The PDK used here is IHP SG13G2 with a modified .lib file: the timing, capacitance and power values were changed, while the .lef, .gds and wire RC files are unchanged. All results below are for the modified .lib, and differ from what the original PDK gives.

## src/rtl/sdpram_rd_pkg.sv

```systemverilog
// Shared types and sizing helpers for the SDP RAM burst read engine.
package sdpram_rd_pkg;

  typedef enum logic [1:0] {
    IDLE  = 2'd0,
    ISSUE = 2'd1,
    DRAIN = 2'd2
  } state_e;

  function automatic int fifo_depth(input int rd_latency);
    return rd_latency + 1;
  endfunction

  // Wide enough to hold the values 0..fifo_depth inclusive.
  function automatic int fifo_cnt_w(input int rd_latency);
    return $clog2(rd_latency + 2);
  endfunction

endpackage

```

## src/rtl/sdpram_burst_reader_if.sv

```systemverilog
// Command and output-stream bundle of the burst read engine.
// Handshake: a beat moves on a cycle where valid && ready are both high; once
// valid rises, valid and its payload hold steady until that transfer.
interface sdpram_burst_reader_if #(
  parameter int ADDR_WIDTH = 6,
  parameter int DATA_WIDTH = 21,
  parameter int LEN_WIDTH  = 7
);
  logic                  cmd_valid;
  logic                  cmd_ready;
  logic [ADDR_WIDTH-1:0] cmd_addr;
  logic [LEN_WIDTH-1:0]  cmd_len;
  logic                  m_valid;
  logic                  m_ready;
  logic [DATA_WIDTH-1:0] m_data;
  logic                  m_last;

  modport master (
    input  cmd_valid, cmd_addr, cmd_len, m_ready,
    output cmd_ready, m_valid, m_data, m_last
  );

  modport slave (
    output cmd_valid, cmd_addr, cmd_len, m_ready,
    input  cmd_ready, m_valid, m_data, m_last
  );
endinterface

```

## src/rtl/sdpram_rd_skid_fifo.sv

```systemverilog
// Small synchronous FIFO holding {last, data} words returned from the RAM.
module sdpram_rd_skid_fifo #(
  parameter int DEPTH = 2,
  parameter int WIDTH = 22,
  parameter int CW    = 2
) (
  input  logic             clk,
  input  logic             rd_rst_n,
  input  logic             push,
  input  logic             pop,
  input  logic [WIDTH-1:0] din,
  output logic [WIDTH-1:0] dout,
  output logic             empty,
  output logic [CW-1:0]    count
);
  localparam int PW = (DEPTH > 1) ? $clog2(DEPTH) : 1;
  localparam logic [PW-1:0] LAST_PTR = PW'(DEPTH - 1);

  logic [WIDTH-1:0] mem [DEPTH];
  logic [PW-1:0]    wr_ptr, rd_ptr;
  logic             do_push, do_pop;

  assign do_push = push && (count != CW'(DEPTH));
  assign do_pop  = pop && (count != '0);
  assign empty   = (count == '0);
  assign dout    = mem[rd_ptr];

  // Storage is cleared too so the head word reads as zero out of reset.
  always_ff @(posedge clk) begin
    if (!rd_rst_n) begin
      for (int i = 0; i < DEPTH; i++) mem[i] <= '0;
      wr_ptr <= '0;
      rd_ptr <= '0;
      count  <= '0;
    end else begin
      if (do_push) begin
        mem[wr_ptr] <= din;
        wr_ptr      <= (wr_ptr == LAST_PTR) ? '0 : wr_ptr + PW'(1);
      end
      if (do_pop) rd_ptr <= (rd_ptr == LAST_PTR) ? '0 : rd_ptr + PW'(1);
      count <= count + CW'(do_push) - CW'(do_pop);
    end
  end
endmodule

```

## src/rtl/sdpram_burst_reader.sv

```systemverilog
// Burst read engine for the simple dual-port RAM read port, on rd_clk.
// Define SDPRAM_RD_BEAT_CNT_EN to add the beat_cnt / burst_done outputs.
module sdpram_burst_reader
  import sdpram_rd_pkg::*;
#(
  parameter int ADDR_WIDTH = 6,
  parameter int DATA_WIDTH = 21,
  parameter int LEN_WIDTH  = 7,
  parameter int RD_LATENCY = 1
) (
  input  logic                  rd_clk,
  input  logic                  rd_rst_n,
  sdpram_burst_reader_if.master bus,
  output logic [ADDR_WIDTH-1:0] mem_rd_addr,
  input  logic [DATA_WIDTH-1:0] mem_rd_data,
  output logic                  busy,
  output logic [1:0]            dbg_state
`ifdef SDPRAM_RD_BEAT_CNT_EN
  ,
  output logic [15:0]           beat_cnt,
  output logic                  burst_done
`endif
);
  localparam int DEPTH = fifo_depth(RD_LATENCY);
  localparam int CW    = fifo_cnt_w(RD_LATENCY);
  localparam logic [LEN_WIDTH-1:0] MAX_LEN = LEN_WIDTH'(2 ** ADDR_WIDTH);
  localparam logic [1:0] ST_IDLE  = IDLE;
  localparam logic [1:0] ST_ISSUE = ISSUE;
  localparam logic [1:0] ST_DRAIN = DRAIN;

  logic [1:0]            state;
  logic [ADDR_WIDTH-1:0] cur_addr, last_addr;
  logic [LEN_WIDTH-1:0]  remaining;
  logic [RD_LATENCY-1:0] pipe_v, pipe_l;
  logic [CW-1:0]         fifo_count, inflight;
  logic [CW:0]           credit_used;
  logic                  issue, xfer, cmd_fire, fifo_empty, final_issue;
  logic [DATA_WIDTH:0]   fifo_dout;

  assign cmd_fire    = bus.cmd_valid && bus.cmd_ready;
  assign xfer        = bus.m_valid && bus.m_ready;
  assign final_issue = issue && (remaining == LEN_WIDTH'(1));

  always_comb begin
    inflight = '0;
    for (int i = 0; i < RD_LATENCY; i++) inflight = inflight + CW'(pipe_v[i]);
  end

  // A slot freed by this cycle's pop counts as a credit so that a ready sink
  // sees one word per cycle; the FIFO still cannot overflow.
  assign credit_used = {1'b0, inflight} + {1'b0, fifo_count} - (CW+1)'(xfer);
  assign issue       = (state == ST_ISSUE) && (credit_used < (CW+1)'(DEPTH));
  assign mem_rd_addr = issue ? cur_addr : last_addr;

  assign bus.cmd_ready = (state == ST_IDLE);
  assign busy          = (state != ST_IDLE);
  assign dbg_state     = state;

  always_ff @(posedge rd_clk) begin
    if (!rd_rst_n) begin
      state     <= ST_IDLE;
      cur_addr  <= '0;
      last_addr <= '0;
      remaining <= '0;
      pipe_v    <= '0;
      pipe_l    <= '0;
    end else begin
      pipe_v <= RD_LATENCY'({pipe_v, issue});
      pipe_l <= RD_LATENCY'({pipe_l, final_issue});
      case (state)
        ST_IDLE: begin
          if (cmd_fire && (bus.cmd_len != '0)) begin
            cur_addr  <= bus.cmd_addr;
            remaining <= (bus.cmd_len > MAX_LEN) ? MAX_LEN : bus.cmd_len;
            state     <= ST_ISSUE;
          end
        end
        ST_ISSUE: begin
          if (issue) begin
            last_addr <= cur_addr;
            cur_addr  <= cur_addr + ADDR_WIDTH'(1);
            remaining <= remaining - LEN_WIDTH'(1);
            if (final_issue) state <= ST_DRAIN;
          end
        end
        ST_DRAIN: begin
          // The flagged word is the final one issued, so pipe and FIFO are empty after it.
          if (xfer && bus.m_last) state <= ST_IDLE;
        end
        default: state <= ST_IDLE;
      endcase
    end
  end

  sdpram_rd_skid_fifo #(
    .DEPTH (DEPTH),
    .WIDTH (DATA_WIDTH + 1),
    .CW    (CW)
  ) u_fifo (
    .clk      (rd_clk),
    .rd_rst_n (rd_rst_n),
    .push     (pipe_v[RD_LATENCY-1]),
    .pop      (xfer),
    .din      ({pipe_l[RD_LATENCY-1], mem_rd_data}),
    .dout     (fifo_dout),
    .empty    (fifo_empty),
    .count    (fifo_count)
  );

  assign bus.m_valid = !fifo_empty;
  assign bus.m_last  = fifo_dout[DATA_WIDTH];
  assign bus.m_data  = fifo_dout[DATA_WIDTH-1:0];

`ifdef SDPRAM_RD_BEAT_CNT_EN
  always_ff @(posedge rd_clk) begin
    if (!rd_rst_n) begin
      beat_cnt   <= '0;
      burst_done <= 1'b0;
    end else begin
      burst_done <= xfer && bus.m_last;
      if (xfer && (beat_cnt != 16'hFFFF)) beat_cnt <= beat_cnt + 16'd1;
    end
  end
`endif
endmodule

```

## src/flat_wrapper.sv

```systemverilog
// flat-port wrapper written by rule: the top's interface ports become plain ports
module sdpram_burst_reader_flat import sdpram_rd_pkg::*;
#(
  parameter int ADDR_WIDTH = 6,
  parameter int DATA_WIDTH = 21,
  parameter int LEN_WIDTH  = 7,
  parameter int RD_LATENCY = 1
)
  (rd_clk, rd_rst_n, mem_rd_addr, mem_rd_data, busy, dbg_state, bus_cmd_valid, bus_cmd_addr, bus_cmd_len, bus_m_ready, bus_cmd_ready, bus_m_valid, bus_m_data, bus_m_last);
  sdpram_burst_reader_if #(.ADDR_WIDTH(ADDR_WIDTH), .DATA_WIDTH(DATA_WIDTH), .LEN_WIDTH(LEN_WIDTH)) bus_i ();
  input  logic rd_clk;
  input  logic rd_rst_n;
  output logic [ADDR_WIDTH-1:0] mem_rd_addr;
  input  logic [DATA_WIDTH-1:0] mem_rd_data;
  output logic busy;
  output logic [1:0] dbg_state;
  input wire logic [$bits(bus_i.cmd_valid)-1:0] bus_cmd_valid;
  input wire logic [$bits(bus_i.cmd_addr)-1:0] bus_cmd_addr;
  input wire logic [$bits(bus_i.cmd_len)-1:0] bus_cmd_len;
  input wire logic [$bits(bus_i.m_ready)-1:0] bus_m_ready;
  output wire logic [$bits(bus_i.cmd_ready)-1:0] bus_cmd_ready;
  output wire logic [$bits(bus_i.m_valid)-1:0] bus_m_valid;
  output wire logic [$bits(bus_i.m_data)-1:0] bus_m_data;
  output wire logic [$bits(bus_i.m_last)-1:0] bus_m_last;
  assign bus_i.cmd_valid = bus_cmd_valid;
  assign bus_i.cmd_addr = bus_cmd_addr;
  assign bus_i.cmd_len = bus_cmd_len;
  assign bus_i.m_ready = bus_m_ready;
  assign bus_cmd_ready = bus_i.cmd_ready;
  assign bus_m_valid = bus_i.m_valid;
  assign bus_m_data = bus_i.m_data;
  assign bus_m_last = bus_i.m_last;
  sdpram_burst_reader #(.ADDR_WIDTH(ADDR_WIDTH), .DATA_WIDTH(DATA_WIDTH), .LEN_WIDTH(LEN_WIDTH), .RD_LATENCY(RD_LATENCY)) u_core (.rd_clk(rd_clk), .rd_rst_n(rd_rst_n), .bus(bus_i), .mem_rd_addr(mem_rd_addr), .mem_rd_data(mem_rd_data), .busy(busy), .dbg_state(dbg_state));
endmodule
```

## config.mk

```make
export PLATFORM = ihp-sg13g2
export DESIGN_NAME = sdpram_burst_reader_flat
export DESIGN_NICKNAME = d
export VERILOG_FILES = /design/src/rtl/sdpram_rd_pkg.sv /design/src/rtl/sdpram_burst_reader_if.sv /design/src/rtl/sdpram_rd_skid_fifo.sv /design/src/rtl/sdpram_burst_reader.sv /design/src/flat_wrapper.sv
export SDC_FILE = /design/constraint.sdc
export NUM_CORES = 1
export LEC_CHECK = 0
export BUFFER_PORTS_ARGS = -buffer_cell sg13g2_buf_2
export CORE_MARGIN = 20
export CORE_UTILIZATION = 50
export DETAILED_ROUTE_END_ITERATION = 10
export GPL_ROUTABILITY_DRIVEN = 0
export GPL_TIMING_DRIVEN = 0
export LIB_FILES = /design/modified/sg13g2_stdcell_typ_1p20V_25C.lib
export PLACE_DENSITY = 0.74
export SYNTH_ARGS = -nofsm -noshare
export SYNTH_HDL_FRONTEND = slang
export SYNTH_SLANG_ARGS = --single-unit
```

## constraint.sdc

```tcl
create_clock -name rd_clk -period 2.3 [get_ports rd_clk]
set_clock_uncertainty 0.15 [all_clocks]
set_input_delay 0.23 -clock rd_clk [delete_from_list [all_inputs] [get_ports rd_clk]]
set_output_delay 0.23 -clock rd_clk [all_outputs]
set_load 0.005 [all_outputs]
```

## ihp-sg13g2_excerpts/config.mk

```make
# Some lines of ihp-sg13g2/config.mk
# A value set with ?= is a default, which the design's own settings replace.
export DONT_USE_CELLS += \
sg13g2_lgcp_1 \
sg13g2_sighold \
sg13g2_slgcp_1 \
sg13g2_dfrbp_2
export IO_PLACER_V ?= Metal2
export IO_PLACER_H ?= Metal3
export CORE_MARGIN ?= 17.5
export PLACE_DENSITY ?= 0.65
export MIN_ROUTING_LAYER    ?= Metal2
export MAX_ROUTING_LAYER    ?= Metal5
```

## ihp-sg13g2_excerpts/tech.lef

```lef
# Some lines of ihp-sg13g2/lef/sg13g2_tech.lef
LAYER Metal1
  TYPE ROUTING ;
  DIRECTION HORIZONTAL ;
  PITCH 0.42 ;
  WIDTH 0.16 ;
END Metal1
LAYER Metal2
  TYPE ROUTING ;
  DIRECTION VERTICAL ;
  PITCH 0.48 ;
  WIDTH 0.20 ;
END Metal2
LAYER Metal3
  TYPE ROUTING ;
  DIRECTION HORIZONTAL ;
  PITCH 0.42 ;
  WIDTH 0.20 ;
END Metal3
LAYER Metal4
  TYPE ROUTING ;
  DIRECTION VERTICAL ;
  PITCH 0.48 ;
  WIDTH 0.20 ;
END Metal4
LAYER Metal5
  TYPE ROUTING ;
  DIRECTION HORIZONTAL ;
  PITCH 0.42 ;
  WIDTH 0.20 ;
END Metal5
# Some lines of ihp-sg13g2/lef/sg13g2_stdcell.lef
SITE CoreSite
  CLASS CORE ;
  SIZE 0.48 BY 3.78 ;
END CoreSite
```

## ihp-sg13g2_excerpts/setRC.tcl

```tcl
# Some lines of ihp-sg13g2/setRC.tcl
# kohm/um and pF/um, for estimates until the routed wires are extracted.
set_layer_rc -layer Metal2 -resistance 2.53519E-03 -capacitance 1.69121E-04
set_layer_rc -layer Metal3 -resistance 1.54329E-03 -capacitance 1.82832E-04
set_layer_rc -layer Metal4 -resistance 6.31424E-04 -capacitance 1.66454E-04
set_layer_rc -layer Metal5 -resistance 6.84051E-04 -capacitance 8.57431E-05
set_wire_rc -signal -resistance 2.07259E-03 -capacitance 1.73072E-04
set_wire_rc -clock -resistance 2.48603E-03 -capacitance 1.44812E-04
```

## ihp-sg13g2_excerpts/modified/cells.lib

```liberty
/* Modified .lib (not the original IHP SG13G2 values) */
/* An excerpt, not the whole library; the values are the modified ones that the flow read. Cells:
   for some kinds of gate, the type with the most instances after synthesis of run 1. Some cells of
   the worst setup path after synthesis of run 1 are included. Delay tables are given for some arcs
   of that path, cut to the rows and columns near its slews and loads. Of an arc's conditions, only
   those that set its delay on the path are kept. Further tables are examples, with their first few
   index points only. Everything else is left out. */
/* /design/modified/sg13g2_stdcell_typ_1p20V_25C.lib (modified) */
library (sg13g2_stdcell_typ_1p20V_25C) {
  delay_model : table_lookup;
  capacitive_load_unit (1,pf);
  leakage_power_unit : "1pW";
  time_unit : "1ns";
  voltage_unit : "1V";
  nom_voltage : 1.2;
  power_lut_template (POWER_7x7ds1) {
    variable_1 : input_transition_time;
    variable_2 : total_output_net_capacitance;
  }
  lu_table_template (TIMING_DELAY_7x7ds1) {
    variable_1 : input_net_transition;
    variable_2 : total_output_net_capacitance;
  }
  power_lut_template (passive_POWER_7x1ds1) {
    variable_1 : input_transition_time;
  }
  cell (sg13g2_a21oi_1) {
    area : 9.072;
    cell_leakage_power : 239.257;
    pin (Y) {
      direction : "output";
      function : "!((A1*A2)+B1)";
    }
    pin (A1) {
      direction : "input";
      capacitance : 0.00250155;
    }
    pin (A2) {
      direction : "input";
      capacitance : 0.00253108;
    }
    pin (B1) {
      direction : "input";
      capacitance : 0.00238898;
    }
  }
  cell (sg13g2_a21oi_2) {
    area : 14.5152;
    pin (Y) {
      direction : "output";
      function : "!((A1*A2)+B1)";
      timing () {
        related_pin : "A1";
        timing_sense : negative_unate;
        timing_type : combinational;
        cell_rise (TIMING_DELAY_7x7ds1) {
          index_1 ("0.0186, 0.0966");
          index_2 ("0.001, 0.0468");
          values ( \
            "0.0422623, 0.176735", \
            "0.0666249, 0.208784" \
          );
        }
      }
    }
    pin (A1) {
      direction : "input";
      capacitance : 0.00482482;
    }
    pin (A2) {
      direction : "input";
      capacitance : 0.00504663;
    }
    pin (B1) {
      direction : "input";
      capacitance : 0.00468129;
    }
  }
  cell (sg13g2_a221oi_1) {
    area : 14.5152;
    pin (Y) {
      direction : "output";
      function : "!((A1*A2)+(B1*B2)+C1)";
      timing () {
        related_pin : "A2";
        timing_sense : negative_unate;
        timing_type : combinational;
        when : "(A1 * B1 * !B2 * !C1)";
        cell_rise (TIMING_DELAY_7x7ds1) {
          index_1 ("0.0186, 0.0966");
          index_2 ("0.001, 0.0234, 0.039");
          values ( \
            "0.117435, 0.315096, 0.450954", \
            "0.147399, 0.346305, 0.482368" \
          );
        }
      }
    }
    pin (A1) {
      direction : "input";
      capacitance : 0.00246224;
    }
    pin (A2) {
      direction : "input";
      capacitance : 0.00249205;
    }
    pin (B1) {
      direction : "input";
      capacitance : 0.00242736;
    }
    pin (B2) {
      direction : "input";
      capacitance : 0.00250709;
    }
    pin (C1) {
      direction : "input";
      capacitance : 0.0023704;
    }
  }
  cell (sg13g2_and2_1) {
    area : 9.072;
    cell_leakage_power : 319.255;
    pin (X) {
      direction : "output";
      function : "(A*B)";
    }
    pin (A) {
      direction : "input";
      capacitance : 0.00272054;
    }
    pin (B) {
      direction : "input";
      capacitance : 0.00271365;
    }
  }
  cell (sg13g2_and3_1) {
    area : 12.7008;
    pin (X) {
      direction : "output";
      function : "(A*B*C)";
      timing () {
        related_pin : "C";
        timing_sense : positive_unate;
        timing_type : combinational;
        cell_rise (TIMING_DELAY_7x7ds1) {
          index_1 ("0.174, 0.3294");
          index_2 ("0.001, 0.0234, 0.039");
          values ( \
            "0.165001, 0.248668, 0.296469", \
            "0.199238, 0.286132, 0.333933" \
          );
        }
      }
    }
    pin (A) {
      direction : "input";
      capacitance : 0.00271322;
    }
    pin (B) {
      direction : "input";
      capacitance : 0.00269042;
    }
    pin (C) {
      direction : "input";
      capacitance : 0.00269905;
    }
  }
  cell (sg13g2_buf_1) {
    area : 7.2576;
    cell_leakage_power : 270.277;
    pin (X) {
      direction : "output";
      function : "A";
    }
    pin (A) {
      direction : "input";
      capacitance : 0.0026029;
    }
  }
  cell (sg13g2_buf_8) {
    area : 23.5872;
    pin (X) {
      direction : "output";
      function : "A";
      timing () {
        related_pin : "A";
        timing_sense : positive_unate;
        timing_type : combinational;
        cell_rise (TIMING_DELAY_7x7ds1) {
          index_1 ("0.0186, 0.0966");
          index_2 ("0.001, 0.1872");
          values ( \
            "0.0514008, 0.118414", \
            "0.0861842, 0.154279" \
          );
        }
      }
    }
    pin (A) {
      direction : "input";
      capacitance : 0.00985065;
    }
  }
  cell (sg13g2_dfrbpq_1) {
    area : 48.9888;
    cell_leakage_power : 944.455;
    pin (Q) {
      direction : "output";
      function : "IQ";
      timing () {
        related_pin : "CLK";
        timing_sense : non_unate;
        timing_type : rising_edge;
        cell_rise (TIMING_DELAY_7x7ds1) {
          index_1 ("0.0186, 0.0966");
          index_2 ("0.001, 0.0234");
          values ( \
            "0.146933, 0.208263", \
            "0.18225, 0.24412" \
          );
        }
      }
    }
    pin (CLK) {
      direction : "input";
      capacitance : 0.00301895;
      internal_power () {
        rise_power (passive_POWER_7x1ds1) {
          index_1 ("0.0186, 0.0966");
          values ( \
            "0.0157969, 0.0152445" \
          );
        }
      }
    }
    pin (D) {
      direction : "input";
      capacitance : 0.00154739;
    }
    pin (RESET_B) {
      direction : "input";
      capacitance : 0.00554446;
    }
    ff (IQ,IQN) {
      clear : "RESET_B'";
      clocked_on : "CLK";
      next_state : "D";
    }
  }
  cell (sg13g2_inv_1) {
    area : 5.4432;
    cell_leakage_power : 163.178;
    pin (Y) {
      direction : "output";
      function : "!(A)";
      timing () {
        related_pin : "A";
        timing_sense : negative_unate;
        timing_type : combinational;
        cell_fall (TIMING_DELAY_7x7ds1) {
          index_1 ("0.0186, 0.0966");
          index_2 ("0.001, 0.0234");
          values ( \
            "0.0180943, 0.0656549", \
            "0.0361126, 0.107244" \
          );
        }
      }
    }
    pin (A) {
      direction : "input";
      capacitance : 0.00278143;
    }
  }
  cell (sg13g2_mux2_1) {
    area : 18.144;
    cell_leakage_power : 399.069;
    pin (X) {
      direction : "output";
      function : "(!S*A0)+(S*A1)";
      timing () {
        related_pin : "A0";
        timing_sense : positive_unate;
        timing_type : combinational;
        cell_rise (TIMING_DELAY_7x7ds1) {
          index_1 ("0.0186, 0.0966, 0.174");
          index_2 ("0.001, 0.0234");
          values ( \
            "0.049768, 0.0942547", \
            "0.0721395, 0.116836", \
            "0.0873632, 0.132622" \
          );
        }
      }
    }
    pin (A0) {
      direction : "input";
      capacitance : 0.00225225;
    }
    pin (A1) {
      direction : "input";
      capacitance : 0.00233653;
    }
    pin (S) {
      direction : "input";
      capacitance : 0.00409075;
    }
  }
  cell (sg13g2_nand2_1) {
    area : 7.2576;
    cell_leakage_power : 114.556;
    pin (Y) {
      direction : "output";
      function : "!(A*B)";
      internal_power () {
        related_pin : "B";
        rise_power (POWER_7x7ds1) {
          index_1 ("0.0186, 0.0966, 0.174");
          index_2 ("0.001, 0.0234");
          values ( \
            "0.00285804, 0.00307421", \
            "0.00263453, 0.00287476", \
            "0.00280498, 0.00278441" \
          );
        }
      }
    }
    pin (A) {
      direction : "input";
      capacitance : 0.00253962;
    }
    pin (B) {
      direction : "input";
      capacitance : 0.00262075;
    }
  }
  cell (sg13g2_nand3_1) {
    area : 9.072;
    pin (Y) {
      direction : "output";
      function : "!(A*B*C)";
      timing () {
        related_pin : "A";
        timing_sense : negative_unate;
        timing_type : combinational;
        cell_fall (TIMING_DELAY_7x7ds1) {
          index_1 ("0.0186, 0.0966");
          index_2 ("0.001, 0.0234");
          values ( \
            "0.0351437, 0.144194", \
            "0.0555365, 0.173665" \
          );
        }
      }
    }
    pin (A) {
      direction : "input";
      capacitance : 0.0025342;
    }
    pin (B) {
      direction : "input";
      capacitance : 0.00264835;
    }
    pin (C) {
      direction : "input";
      capacitance : 0.00262167;
    }
  }
  cell (sg13g2_nor2_1) {
    area : 7.2576;
    cell_leakage_power : 135.165;
    pin (Y) {
      direction : "output";
      function : "!(A+B)";
      timing () {
        related_pin : "A";
        timing_sense : negative_unate;
        timing_type : combinational;
        cell_rise (TIMING_DELAY_7x7ds1) {
          index_1 ("0.0186, 0.0966, 0.174");
          index_2 ("0.001, 0.0234");
          values ( \
            "0.039431, 0.162542", \
            "0.061674, 0.191798", \
            "0.0737599, 0.217324" \
          );
        }
      }
    }
    pin (A) {
      direction : "input";
      capacitance : 0.00252376;
    }
    pin (B) {
      direction : "input";
      capacitance : 0.00242282;
    }
  }
  cell (sg13g2_o21ai_1) {
    area : 9.072;
    cell_leakage_power : 295.071;
    pin (Y) {
      direction : "output";
      function : "!((A1+A2)*B1)";
      timing () {
        related_pin : "A1";
        timing_sense : negative_unate;
        timing_type : combinational;
        cell_rise (TIMING_DELAY_7x7ds1) {
          index_1 ("0.0186, 0.0966, 0.174");
          index_2 ("0.001, 0.0234, 0.039");
          values ( \
            "0.0494627, 0.165484, 0.244928", \
            "0.0705577, 0.189464, 0.269117", \
            "0.0842742, 0.209986, 0.289931" \
          );
        }
      }
      internal_power () {
        related_pin : "B1";
        rise_power (POWER_7x7ds1) {
          index_1 ("0.0186, 0.0966, 0.174");
          index_2 ("0.001, 0.0234, 0.039");
          values ( \
            "0.00246838, 0.00321691, 0.0032058", \
            "0.00224484, 0.0028729, 0.0029297", \
            "0.00246096, 0.00266206, 0.0028608" \
          );
        }
      }
    }
    pin (A1) {
      direction : "input";
      capacitance : 0.00377614;
    }
    pin (A2) {
      direction : "input";
      capacitance : 0.00374147;
    }
    pin (B1) {
      direction : "input";
      capacitance : 0.00359479;
    }
  }
  cell (sg13g2_or2_1) {
    area : 9.072;
    cell_leakage_power : 157.406;
    pin (X) {
      direction : "output";
      function : "(A+B)";
      timing () {
        related_pin : "A";
        timing_sense : positive_unate;
        timing_type : combinational;
        cell_rise (TIMING_DELAY_7x7ds1) {
          index_1 ("0.0186, 0.0966");
          index_2 ("0.001, 0.0234");
          values ( \
            "0.0326927, 0.0709578", \
            "0.0542476, 0.0928162" \
          );
        }
      }
    }
    pin (A) {
      direction : "input";
      capacitance : 0.00241938;
    }
    pin (B) {
      direction : "input";
      capacitance : 0.00225118;
    }
  }
  cell (sg13g2_tiehi) {
    area : 7.2576;
    cell_leakage_power : 155.617;
    pin (L_HI) {
      direction : "output";
      function : "1";
    }
  }
  cell (sg13g2_xnor2_1) {
    area : 14.5152;
    cell_leakage_power : 303.837;
    pin (Y) {
      direction : "output";
      function : "!(A^B)";
      timing () {
        related_pin : "A";
        timing_sense : non_unate;
        timing_type : combinational;
        cell_rise (TIMING_DELAY_7x7ds1) {
          index_1 ("0.0186, 0.0966");
          index_2 ("0.001, 0.0234, 0.039");
          values ( \
            "0.0527642, 0.180823, 0.268057", \
            "0.0794797, 0.212026, 0.299613" \
          );
        }
      }
    }
    pin (A) {
      direction : "input";
      capacitance : 0.00556557;
    }
    pin (B) {
      direction : "input";
      capacitance : 0.00503743;
    }
  }
}
```

(results with the modified .lib)
; Cells and area after synthesis of run 1, for the excerpt's cell types
[synth_cell_usage]
columns = cell, n, total_area_um2
row1 = nand2_1, 101, 733.0
row2 = o21ai_1, 85, 771.1
row3 = dfrbpq_1, 72, 3527.2
row4 = inv_1, 33, 179.6
row5 = buf_1, 20, 145.2
row6 = a21oi_1, 18, 163.3
row7 = nor2_1, 15, 108.9
row8 = and2_1, 10, 90.7
row9 = mux2_1, 8, 145.2
row10 = nand3_1, 7, 63.5
row11 = or2_1, 5, 45.4
row12 = buf_8, 3, 70.8
row13 = a221oi_1, 3, 43.5
row14 = and3_1, 3, 38.1
row15 = a21oi_2, 1, 14.5
row16 = xnor2_1, 1, 14.5
row17 = tiehi, 1, 7.3
row18 = types not in the excerpt (13), 35, 390.0
row19 = total, 421, 6551.7

; Worst setup path after synthesis of run 1, arc by arc
; OpenSTA, ideal clock, no wires.
[synth_path_start]
kind = input port to flip-flop
input_arrival_ns = 0.2300
[synth_path_arcs]
columns = cell, arc, edges, input_slew_ns, fanout, output_load_pF, cell_delay_ns
row1 = inv_1, A to Y, rise to fall, 0.0000, 2, 0.0048, 0.0209
row2 = a221oi_1, A2 to Y, fall to rise, 0.0162, 3, 0.0092, 0.1888
row3 = and3_1, C to X, rise to rise, 0.1813, 1, 0.0100, 0.2003
row4 = buf_8, A to X, rise to rise, 0.0654, 8, 0.0313, 0.0833
row5 = buf_8, A to X, rise to rise, 0.0286, 10, 0.0259, 0.0648
row6 = nand3_1, A to Y, rise to fall, 0.0247, 1, 0.0049, 0.0557
row7 = a21oi_2, A1 to Y, fall to rise, 0.0554, 1, 0.0015, 0.0554
[synth_capture]
arrival_ns = 0.8992
required_ns = 2.0341
slack_ns = 1.1350

(results with the modified .lib)
==> run metrics, run 1 <==
largest net degree at the start of global routing 17; Die H 154 um; RR Endpoint u_core.remaining[0]; # DRC 0; r2r worst-path depth 9; min-delay src bus_m_ready; dpl cells 583; RSZ-0062 raised after global routing no; gr ovfl total 0; CP arrival 1.37 ns; Pint 3240 uW; FMAX 573 MHz; Starting Density 0.523; Via Count 3,372; Final Max Tran Viols 0; postcts setup bufs 0; worst-skew pair later-pin latency 0.32 ns; die area about 24,000 um2; Switch Pwr 554 uW; Seq cells post-synth between 70 and 80; Clk Tree Root Cell buf_4; Leak Pwr around 0.69 uW; vias in the first global route 3,552; total routed wirelength 13.9 mm; post-DR vias/cell 5.29; Switching Fraction 0.146; Clock transition at path regs 0.03 ns; warnings from Yosys 1; status complete, but fails checks; Crit Path Category reg -> out; Worst Tran Pin Value 0.365 ns; drt wl/cell 21.8 um; combinational share of power 0.087; Fin Setup TNS 0 ns; CTS max path bufs 2; Worst Setup SP u_core.dbg_state[0]; R2R Setup Slk 0.74 ns; IO Pins 71; Rel. slew slack 0.854; Mapped Area 6550 um2; first-pass GRT wire length 22.4 mm; P&R area growth vs syn 34.5%; H-tree Lvls 4; pre-CTS setup slack 0.705 ns; CTS tree done; Rows 29; gr usage total 0.0823; DIE WIDTH 154 um; Fin. Hold Viols 0; post-DP HPWL 10.7 mm; PortBufs 70; Setup-failing EPs final 0; fill count 627; minimum clock period 1.75 ns; WP data required ~1.9 ns; nets 670; Clock power frac 0.235; Final Cycle Share 0.759; sequential share of power 0.678; 1st-iter DRT viols 233; failing checks max-fanout violations; CTS Sinks between 70 and 80; pins over their fanout limit 1; Worst setup SP type flip-flop; Core Area 12,500 um2; drt pass-1 iters 6; cells after synthesis 421; mean area per synthesized cell 15.6 um2; antenna viol nets, final 0; Setup WS post-layout 0.553 ns; Crit Path Max Fanout 8; TritonCTS Buffers 17; final std cells w/o fill 638; tap cell count 0; share of layout cells above drive strength 1 0.161; initial antenna violation count 0; post-cts resize count 0; Seq/Total Area, Yosys 0.538; CP Capture Type output port; Antenna diodes 0; peak supply drop about 7.7 mV; max cap viols 0; power per cell area about 430 nW/um2; main flop type after synthesis dfrbpq_1; r2r startpoint u_core.dbg_state[0]; Yosys cell types 30; crit path to mem_rd_addr[2]; Hold Path Class in -> reg
==> routing by layer <==
metal | vias up | global-route usage | wire length, um
Metal5 | - | 0 | 0
Metal3 | 34 | 0.123 | 5930
Metal2 | 1523 | 0.218 | 7900
Metal4 | 0 | 0 | 110
Metal1 | 1815 | - | -
==> state kept, by name, summed over array words and instances (netlist names), named ones only <==
name / count
u_core.u_fifo.mem: 44
u_core.remaining: 7
u_core.cur_addr: 6
u_core.last_addr: 6
u_core.dbg_state: 2
u_core.u_fifo.count: 2
u_core.pipe_l: 1
u_core.pipe_v: 1
u_core.u_fifo.rd_ptr: 1
u_core.u_fifo.wr_ptr: 1
==> synthesized netlist by cell type, types with 2 or more instances <==
| cell type | count | area [um2] |
|---|---|---|
| or2_1 | 5 | 45.4 |
| mux2_1 | 8 | 145 |
| nand4_1 | 2 | 21.8 |
| dfrbpq_1 | 72 | 3530 |
| nand3_1 | 7 | 63.5 |
| nand2_1 | 101 | 733 |
| a21o_1 | 5 | 63.5 |
| nand3b_1 | 2 | 25.4 |
| inv_1 | 33 | 180 |
| nor4_2 | 2 | 43.5 |
| buf_8 | 3 | 70.8 |
| a21oi_1 | 18 | 163 |
| nand2b_1 | 5 | 45.4 |
| nor4_1 | 2 | 21.8 |
| and2_1 | 10 | 90.7 |
| nor2b_1 | 4 | 36.3 |
| nor3_1 | 6 | 54.4 |
| a221oi_1 | 3 | 43.5 |
| nor2_1 | 15 | 109 |
| buf_1 | 20 | 145 |
| a22oi_1 | 3 | 32.5 |
| and3_1 | 3 | 38.1 |
| o21ai_1 | 85 | 771 |
==> kinds of logic (layout without fill, tap and decap cells) <==
group,Yosys count,after routing,share of synthesized area
xor+xnor,2,2,0.00443
simple gates,165,165,0.205
mux,8,8,0.0222
other cells,1,72,0.00111
compound gates,115,115,0.166
flops,72,72,0.538
buf+inv,58,204,0.0629
==> worst min-delay path by stage <==
stage / to / slack, ns / cells past startpoint
after floorplan: u_core.u_fifo.mem[1][21] / 0.08 / 2
after global placement: u_core.u_fifo.mem[0][21] / 0.09 / 2
after detailed placement: u_core.u_fifo.mem[0][21] / 0.1 / 2
after CTS: u_core.cur_addr[5] / 0.002 / 4
after global routing: u_core.remaining[2] / 0.009 / 4
final: u_core.u_fifo.count[1] / 0.009 / 3
==> cell type report <==
cell class              instances  area [um2]  share of cell area
plain buffers                  24         225              0.0255
clock buffers                  25         464              0.0527
inverters                      34         187              0.0212
multi-input cells             290        2610               0.296
flip-flops and latches         72        3530               0.400
tie cells                      72         523              0.0593
repair buffers                121        1280               0.145
==> layout by cell type (no fill, tap or decap), types with 18 or more instances in the layout <==
cell type	netlist	layout
nand2_1	101	101
o21ai_1	85	85
buf_2	1	79
dfrbpq_1	72	72
tiehi	1	72
buf_1	20	41
inv_1	33	33
dlygate4sd3_1	0	30
buf_8	3	19
a21oi_1	18	18
==> repair_timing <==
item	in CTS	in global routing
setup endpoints to repair	0	0
hold buffers	28	2
hold endpoints to repair	48	2
==> through the flow <==
stage | hold WS, ns | area, um2 | utilization | total power (uW)
6_report | 0.00893 | 8810 | 0.703 | 3790
5_1_grt | 0.00878 | 8810 | 0.703 | 3890
4_1_cts | 0.00226 | 8780 | 0.701 | 3800
3_5_place_dp | 0.0966 | 7850 | 0.627 | 2890
3_3_place_gp | 0.0894 | 7700 | 0.615 | 2870
2_1_floorplan | 0.0817 | 7070 | - | 2780
==> worst max-delay path, stage by stage, from the launching register on <==
cell and delay [ns]:
dfrbpq_1 0.24, nor2b_1 0.16, buf_8 0.10, buf_1 0.15
nand2_1 0.22, mux2_1 0.13, buf_2 0.07
==> power groups by stage <==
stage | clock network (uW) | logic [uW] | registers [uW]
global placement | 0 | 280 | 2590
CTS | 907 | 326 | 2570
global route | 950 | 364 | 2570
floorplan | 0 | 193 | 2580
finish | 890 | 331 | 2570
detailed placement | 0 | 297 | 2590
(Power assumes the default switching activity.)
==> run 2: changes to the inputs <==
Settings changed: ABC_AREA from default to 1, PLACE_DENSITY 0.74 to 0.77.
Clock period 2.3 ns to 1.55 ns, I/O delays scaled along.
(results with the modified .lib)
==> run 2 against run 1 <==
The flow still finishes with violations (max-fanout violations). Die area is 3.1% higher. Utilization up 0.99 points. First-iteration DRC count shrank 13%. Combinational power is 130% higher. Routed wire length increased by 3.4%. Hold slack improved by 0.010 ns. Via count up 7.1%. Clock power is 51% higher. Sequential power grew 50%. Setup slack lost 0.55 ns. Cell area rose by 7.1%. Critical path type unchanged.
==> run metrics, run 2 <==
most common cell in the netlist nand2_1; initial antenna violation count 0 (unchanged); top cells by area, synth dfrbpq_1 52%, nand2_1 13%, o21ai_1 12%; Seq/Total Area, Yosys 0.517 (-0.0215); Worst Tran Pin Value 0.218 ns (-0.147 ns); CP arrival 1.24 ns (-0.13 ns); worst-skew pair later-pin latency 0.32 ns (about the same); first-pass GRT wire length 22.5 mm (+0.29%); Simple-Gate Fraction of Synth Area 0.253 (+0.0485); Layout Utilization 0.713 (+0.00989); number of flip-flops in the largest register 44 (unchanged); Clock transition at path regs 0.03 ns (about the same); CTS max path bufs 2 (unchanged); status complete, but fails checks; dpl cell area 8120 um2 (+3.4%); Leak Pwr 0.729 uW (+5.8%); CP Capture Type output port; largest net degree at the start of global routing 17 (unchanged); CTS Sinks 72 (unchanged); drt wl/cell 19.8 um (-9.4%); failing checks max-fanout violations; nets 760 (+13%); Switching Fraction 0.163 (+0.0172); power per cell area 631 nW/um2 (+46%); most frequent cells in the layout 117 x nand2_1, 89 x o21ai_1, 81 x buf_2, 80 x inv_1, 72 x tiehi; gr usage total 0.0812 (-0.00110); die area 24,600 um2 (+3.1%); Via Count 3,612 (+7.1%); Final Max Tran Viols 0 (unchanged); 1st-iter DRT viols 202 (-13%); Die H 157 um (+1.5%); # DRC 0 (unchanged); tap cell count 0 (unchanged); Hold Path Class in -> reg; Clk Tree Root Cell buf_4; Crit Path Max Fanout 8 (unchanged); share of layout cells above drive strength 1 0.206 (+0.0446); peak supply drop 11.3 mV (+48%); DIE WIDTH 157 um (+1.5%); Antenna diodes 0 (unchanged); Clock power frac 0.225 (-0.010); sequential share of power 0.649 (-0.029); minimum clock period ~1.5 ns; pins over their fanout limit 1 (unchanged); Fin. Hold Viols 0 (unchanged); Critical Path, Cell by Cell inv_4 > nand2_2 > inv_4 > buf_8 > nand2_2 > inv_2 > nand2_2 > buf_8 > buf_16 > o21ai_1 > buf_2 > inv_2 > buf_2; R2R Setup Slk 0.04 ns (-0.70 ns); Pint 4980 uW (+54%); Crit path top cell by count nand2_2; IO Pins 71 (unchanged); wl on Metal2 8.12 mm (+2.8%); CTS tree done; Metal4 routed WL 266 um (+140%); max incr delay on CP 0.19 ns (-0.05 ns); post-DR vias/cell 4.96 (-6.1%); warnings from Yosys 1 (unchanged); post-route cell area 9430 um2 (+7.1%); Metal3 wire length 6.02 mm (+1.6%); max cap viols 0 (unchanged); drt pass-1 iters 4 (-2); Setup-failing EPs final 0 (unchanged); mean area per synthesized cell 14.0 um2 (-9.8%); TritonCTS Buffers 17 (unchanged); commonest non-fill, non-tap cell in the layout nand2_1; Hold WS 0.0194 ns (+0.0104 ns); mux cell area share after synthesis 0 (-0.0222); FMAX 647 MHz; Crit Path Category reg -> out; gr ovfl total 0 (unchanged); total routed wirelength 14.4 mm (+3.4%); Yosys cell types 25 (-17%); Starting Density 0.516 (-0.00727); area leader, netlist dfrbpq_1; biggest regs u_core.u_fifo.mem (44), u_core.remaining (7); combinational share of power 0.126 (+0.039); Worst setup SP type flip-flop; Final Cycle Share 0.998; compound-gate portion of the synthesized area 0.132 (-0.0343); Switch Pwr 972 uW (+75%); P&R area growth vs syn 38.3%; cells after synthesis 486 (+15%); xor and xnor area share after synthesis 0.00425 (-0.000177); largest family of logic cells by synthesized area simple AND/OR/NAND/NOR gates; Rel. slew slack 0.913 (+0.0588); post-DP HPWL 10.5 mm (-1.8%); RSZ-0062 raised after global routing yes; Rows 30 (+3.4%); Core Area 13,200 um2 (+5.6%); PortBufs 70 (unchanged); main flop type after synthesis dfrbpq_1; Seq cells post-synth 72 (unchanged); Post-synth top cells 118 x nand2_1, 89 x o21ai_1, 84 x inv_1; Mapped Area 6820 um2 (+4.2%); slowest CP cell dfrbpq_2; WP data required 1.24 ns (-0.68 ns); antenna viol nets, final 0 (unchanged); Biggest register u_core.u_fifo.mem; H-tree Lvls 4 (unchanged); vias in the first global route 3,609 (+1.6%); top-area cell type share of the netlist area 0.517 (-0.0215)
[run 2: layout make-up]
class	count	area, um2
inverter	86	486
sequential	72	3530
clock buffer	25	464
timing repair buffer	146	1600
tie	72	523
buffer	19	169
fill	647	3790
multi-input combinational	308	2660
[run 2: final timing paths]
check	startpoint	endpoint	depth (start not counted)
max	u_core.dbg_state[1]	mem_rd_addr[1]	13
min reg2reg	u_core.u_fifo.mem[1][0]	u_core.u_fifo.mem[1][0]	2
max reg2reg	u_core.dbg_state[1]	u_core.last_addr[1]	18
min	bus_cmd_len[1]	u_core.remaining[1]	9
[run 2: cell families after synthesis]
kind of cell,after synthesis
simple gates,208
xor+xnor,2
compound gates,98
other cells,1
flops,72
buf+inv,105
[run 2: metal layers]
layer / global-route usage / share of wire / vias up
Metal2: 0.219 / 0.56 / 1578
Metal5: 0 / 0 / -
Metal1: - / - / 1973
Metal3: 0.118 / 0.42 / 61
Metal4: 0 / 0.018 / 0
[run 2: timing repair]
item	CTS	global route
endpoints found under the setup margin	14	15
gates resized for setup	9	13
hold buffers	38	0
hold endpoints to repair	60	0
pin swaps	1	1
setup buffers	11	8
[run 2: power groups by stage]
| stage | clock network, uW | registers (uW) | logic (uW) |
|---|---|---|---|
| 5_1_grt | 1440 | 3870 | 827 |
| 6_report | 1340 | 3860 | 751 |
| 2_1_floorplan | 0 | 3880 | 430 |
| 4_1_cts | 1370 | 3860 | 711 |
| 3_5_place_dp | 0 | 3890 | 625 |
| 3_3_place_gp | 0 | 3890 | 586 |
[run 2: critical path, delay by kind of cell, from the launching register on]
family / cells / cell delay [ns]
AND/OR/NAND/NOR: 3 / 0.15
flip-flops: 1 / 0.19
AO/OA/AOI/OAI: 1 / 0.09
buffers and inverters: 9 / 0.49
[run 2: per-stage QoR]
step                worst slack [ns]  TNS (ns)  cells  total power (uW)
floorplan                      0.434         0    557              4310
global placement               0.244         0    627              4480
detailed placement           -0.0988    -0.690    647              4520
CTS                           0.0238         0    721              5940
global route                 -0.0551    -0.104    728              6140
finish                       0.00321         0    728              5950
==> run 3: changes to the inputs <==
Settings changed: CAP_MARGIN from default to 20, CORE_UTILIZATION 50 to 40, PLACE_DENSITY 0.77 to default.
(results with the modified .lib)
==> run 3 against run 2 <==
The run still ends with max-fanout violations unresolved. Largest cell class unchanged. First-iteration DRC count decreased by 30%. Clock-buffer cell count unchanged. Cell area decreased by 0.13%.
==> run metrics, run 3 (synthesis results as in run 2) <==
vias in the first global route 3,642 (+0.91%); status complete, but fails checks; most frequent cells in the layout 117 x nand2_1, 89 x o21ai_1, 82 x inv_1, 81 x buf_2, 72 x tiehi; Starting Density 0.421 (-0.0954); RR Endpoint u_core.last_addr[1]; Fin Setup TNS 0 ns (unchanged); final std cells w/o fill 725 (-0.41%); Rows 33 (+10%); drt wl/cell 19.3 um (-2.7%); Leak Pwr 1.22 uW (+67%); power per cell area 631 nW/um2 (about the same); Die H 171 um (+8.8%); r2r startpoint u_core.dbg_state[1]; Core Area 16,200 um2 (+23%); Worst setup SP type input pin; Metal3 Use GR 0.112 (-0.00590); Rel. slew slack 0.916 (+0.00252); Worst Tran Pin Value 0.211 ns (-0.00633 ns); CP Capture Type output port; Clock transition at path regs 0.03 ns (about the same); P&R area growth vs syn 38.1%; post-DP HPWL 10.3 mm (-1.4%); Metal4 Use GR 0 (unchanged); gr usage total 0.0685 (-0.0127); minimum clock period 1.46 ns (-0.0820 ns); FF+latch area 3530 um2 (about the same); number of flip-flops in the largest register 44 (unchanged); max cap viols 0 (unchanged); peak supply drop 12.5 mV (+10%); post-DR vias/cell 4.82 (-2.9%); Layout Utilization 0.581 (-0.133); r2r worst-path depth 18 (unchanged); WHS Path Cells 9 (unchanged); TritonCTS Buffers 17 (unchanged); CTS tree done; largest net degree at the start of global routing 17 (unchanged); PortBufs 70 (unchanged); min-delay src bus_cmd_len[1]; Final Max Tran Viols 0 (unchanged); commonest non-fill, non-tap cell in the layout nand2_1; Antenna diodes 0 (unchanged); Final Cycle Share 0.945 (-0.0529); WP data required 1.24 ns (about the same); CP arrival 1.16 ns (-0.08 ns); dpl cells 647 (unchanged); antenna viol nets, final 0 (unchanged); R2R Setup Slk 0.11 ns (+0.07 ns); IO Pins 71 (unchanged); Hold Path Class in -> reg; worst-skew pair later-pin latency 0.32 ns (about the same); FMAX 683 MHz (+5.6%); tap cell count 0 (unchanged); first-pass GRT wire length 22.4 mm (-0.44%); Fin. Hold Viols 0 (unchanged); die area 29,100 um2 (+18%); total routed wirelength 14.0 mm (-3.1%); share of layout cells above drive strength 1 0.201 (-0.00466); most crowded layer after global routing Metal2; Multi-input gate area 2660 um2 (unchanged); gr ovfl total 0 (unchanged); biggest regs u_core.u_fifo.mem (44), u_core.remaining (7); fill count 898 (+39%); Crit Path Category in -> out; Setup-failing EPs final 0 (unchanged); Biggest register u_core.u_fifo.mem; # DRC 0 (unchanged); CTS max path bufs 2 (unchanged); DIE WIDTH 171 um (+8.8%); drt pass-1 iters 4 (unchanged); CTS Sinks 72 (unchanged); Crit Path Max Fanout 8 (unchanged); nets 757 (-0.39%); 1st-iter DRT viols 142 (-30%); Via Count 3,494 (-3.3%); failing checks max-fanout violations; Endpoint, Worst Hold u_core.remaining[1]; Metal2 GRT Util 0.168 (-0.0508); RSZ-0062 raised after global routing yes; H-tree Lvls 4 (unchanged); initial antenna violation count 0 (unchanged); pins over their fanout limit 1 (unchanged); Clk Tree Root Cell buf_4
## run 3: power by group
group | internal, uW | switching, uW
Combinational | 371 | 365
Clock | 788 | 558
Sequential | 3820 | 44.2
## run 3: how the worst max path moves through the flow
| stage | from | to | depth (start not counted) |
|---|---|---|---|
| 2_1_floorplan | u_core.dbg_state[1] | u_core.cur_addr[0] | 12 |
| 3_3_place_gp | u_core.dbg_state[1] | u_core.remaining[5] | 12 |
| 3_5_place_dp | u_core.dbg_state[1] | u_core.cur_addr[0] | 13 |
| 4_1_cts | bus_m_ready | u_core.cur_addr[0] | 15 |
| 5_1_grt | u_core.dbg_state[1] | mem_rd_addr[1] | 12 |
| 6_report | bus_m_ready | mem_rd_addr[1] | 11 |
## run 3: area by class of cell
| class | count | area share |
|---|---|---|
| timing repair buffer | 143 | 0.169 |
| tie | 72 | 0.0555 |
| multi-input combinational | 308 | 0.282 |
| sequential | 72 | 0.375 |
| buffer | 19 | 0.0179 |
| clock buffer | 25 | 0.0493 |
| inverter | 86 | 0.0512 |
## run 3: layer usage
layer | part of all wire | wire (um)
Metal5 | 0 | 0
Metal4 | 0.014 | 201
Metal3 | 0.46 | 6410
Metal2 | 0.53 | 7350
## run 3: through the flow
step | setup slack, ns | instance area [um2] | hold WS [ns] | total power, uW
floorplan | 0.434 | 7340 | 0.0857 | 4310
global placement | 0.230 | 7970 | 0.0938 | 4480
detailed placement | -0.109 | 8120 | 0.0965 | 4520
CTS | 0.00685 | 9320 | 0.00337 | 5970
global route | -0.0139 | 9420 | 0.0199 | 6170
finish | 0.0852 | 9420 | 0.0168 | 5940
## run 3: what timing repair did
item,in CTS,in global routing
gates resized for setup,10,9
setup endpoints to repair,14,19
pin swaps,2,3
setup buffers,11,6
endpoints found under the hold margin,60,0
hold buffers,38,0
## run 3: worst max-delay path: stages
cell and delay, ns:
dlygate4sd3_1 0.37, inv_2 0.06, o21ai_1 0.10, nand2_2 0.05, inv_2 0.03, nand2_2 0.05, buf_8 0.08, buf_16 0.07
o21ai_1 0.08, inv_1 0.05, buf_2 0.07
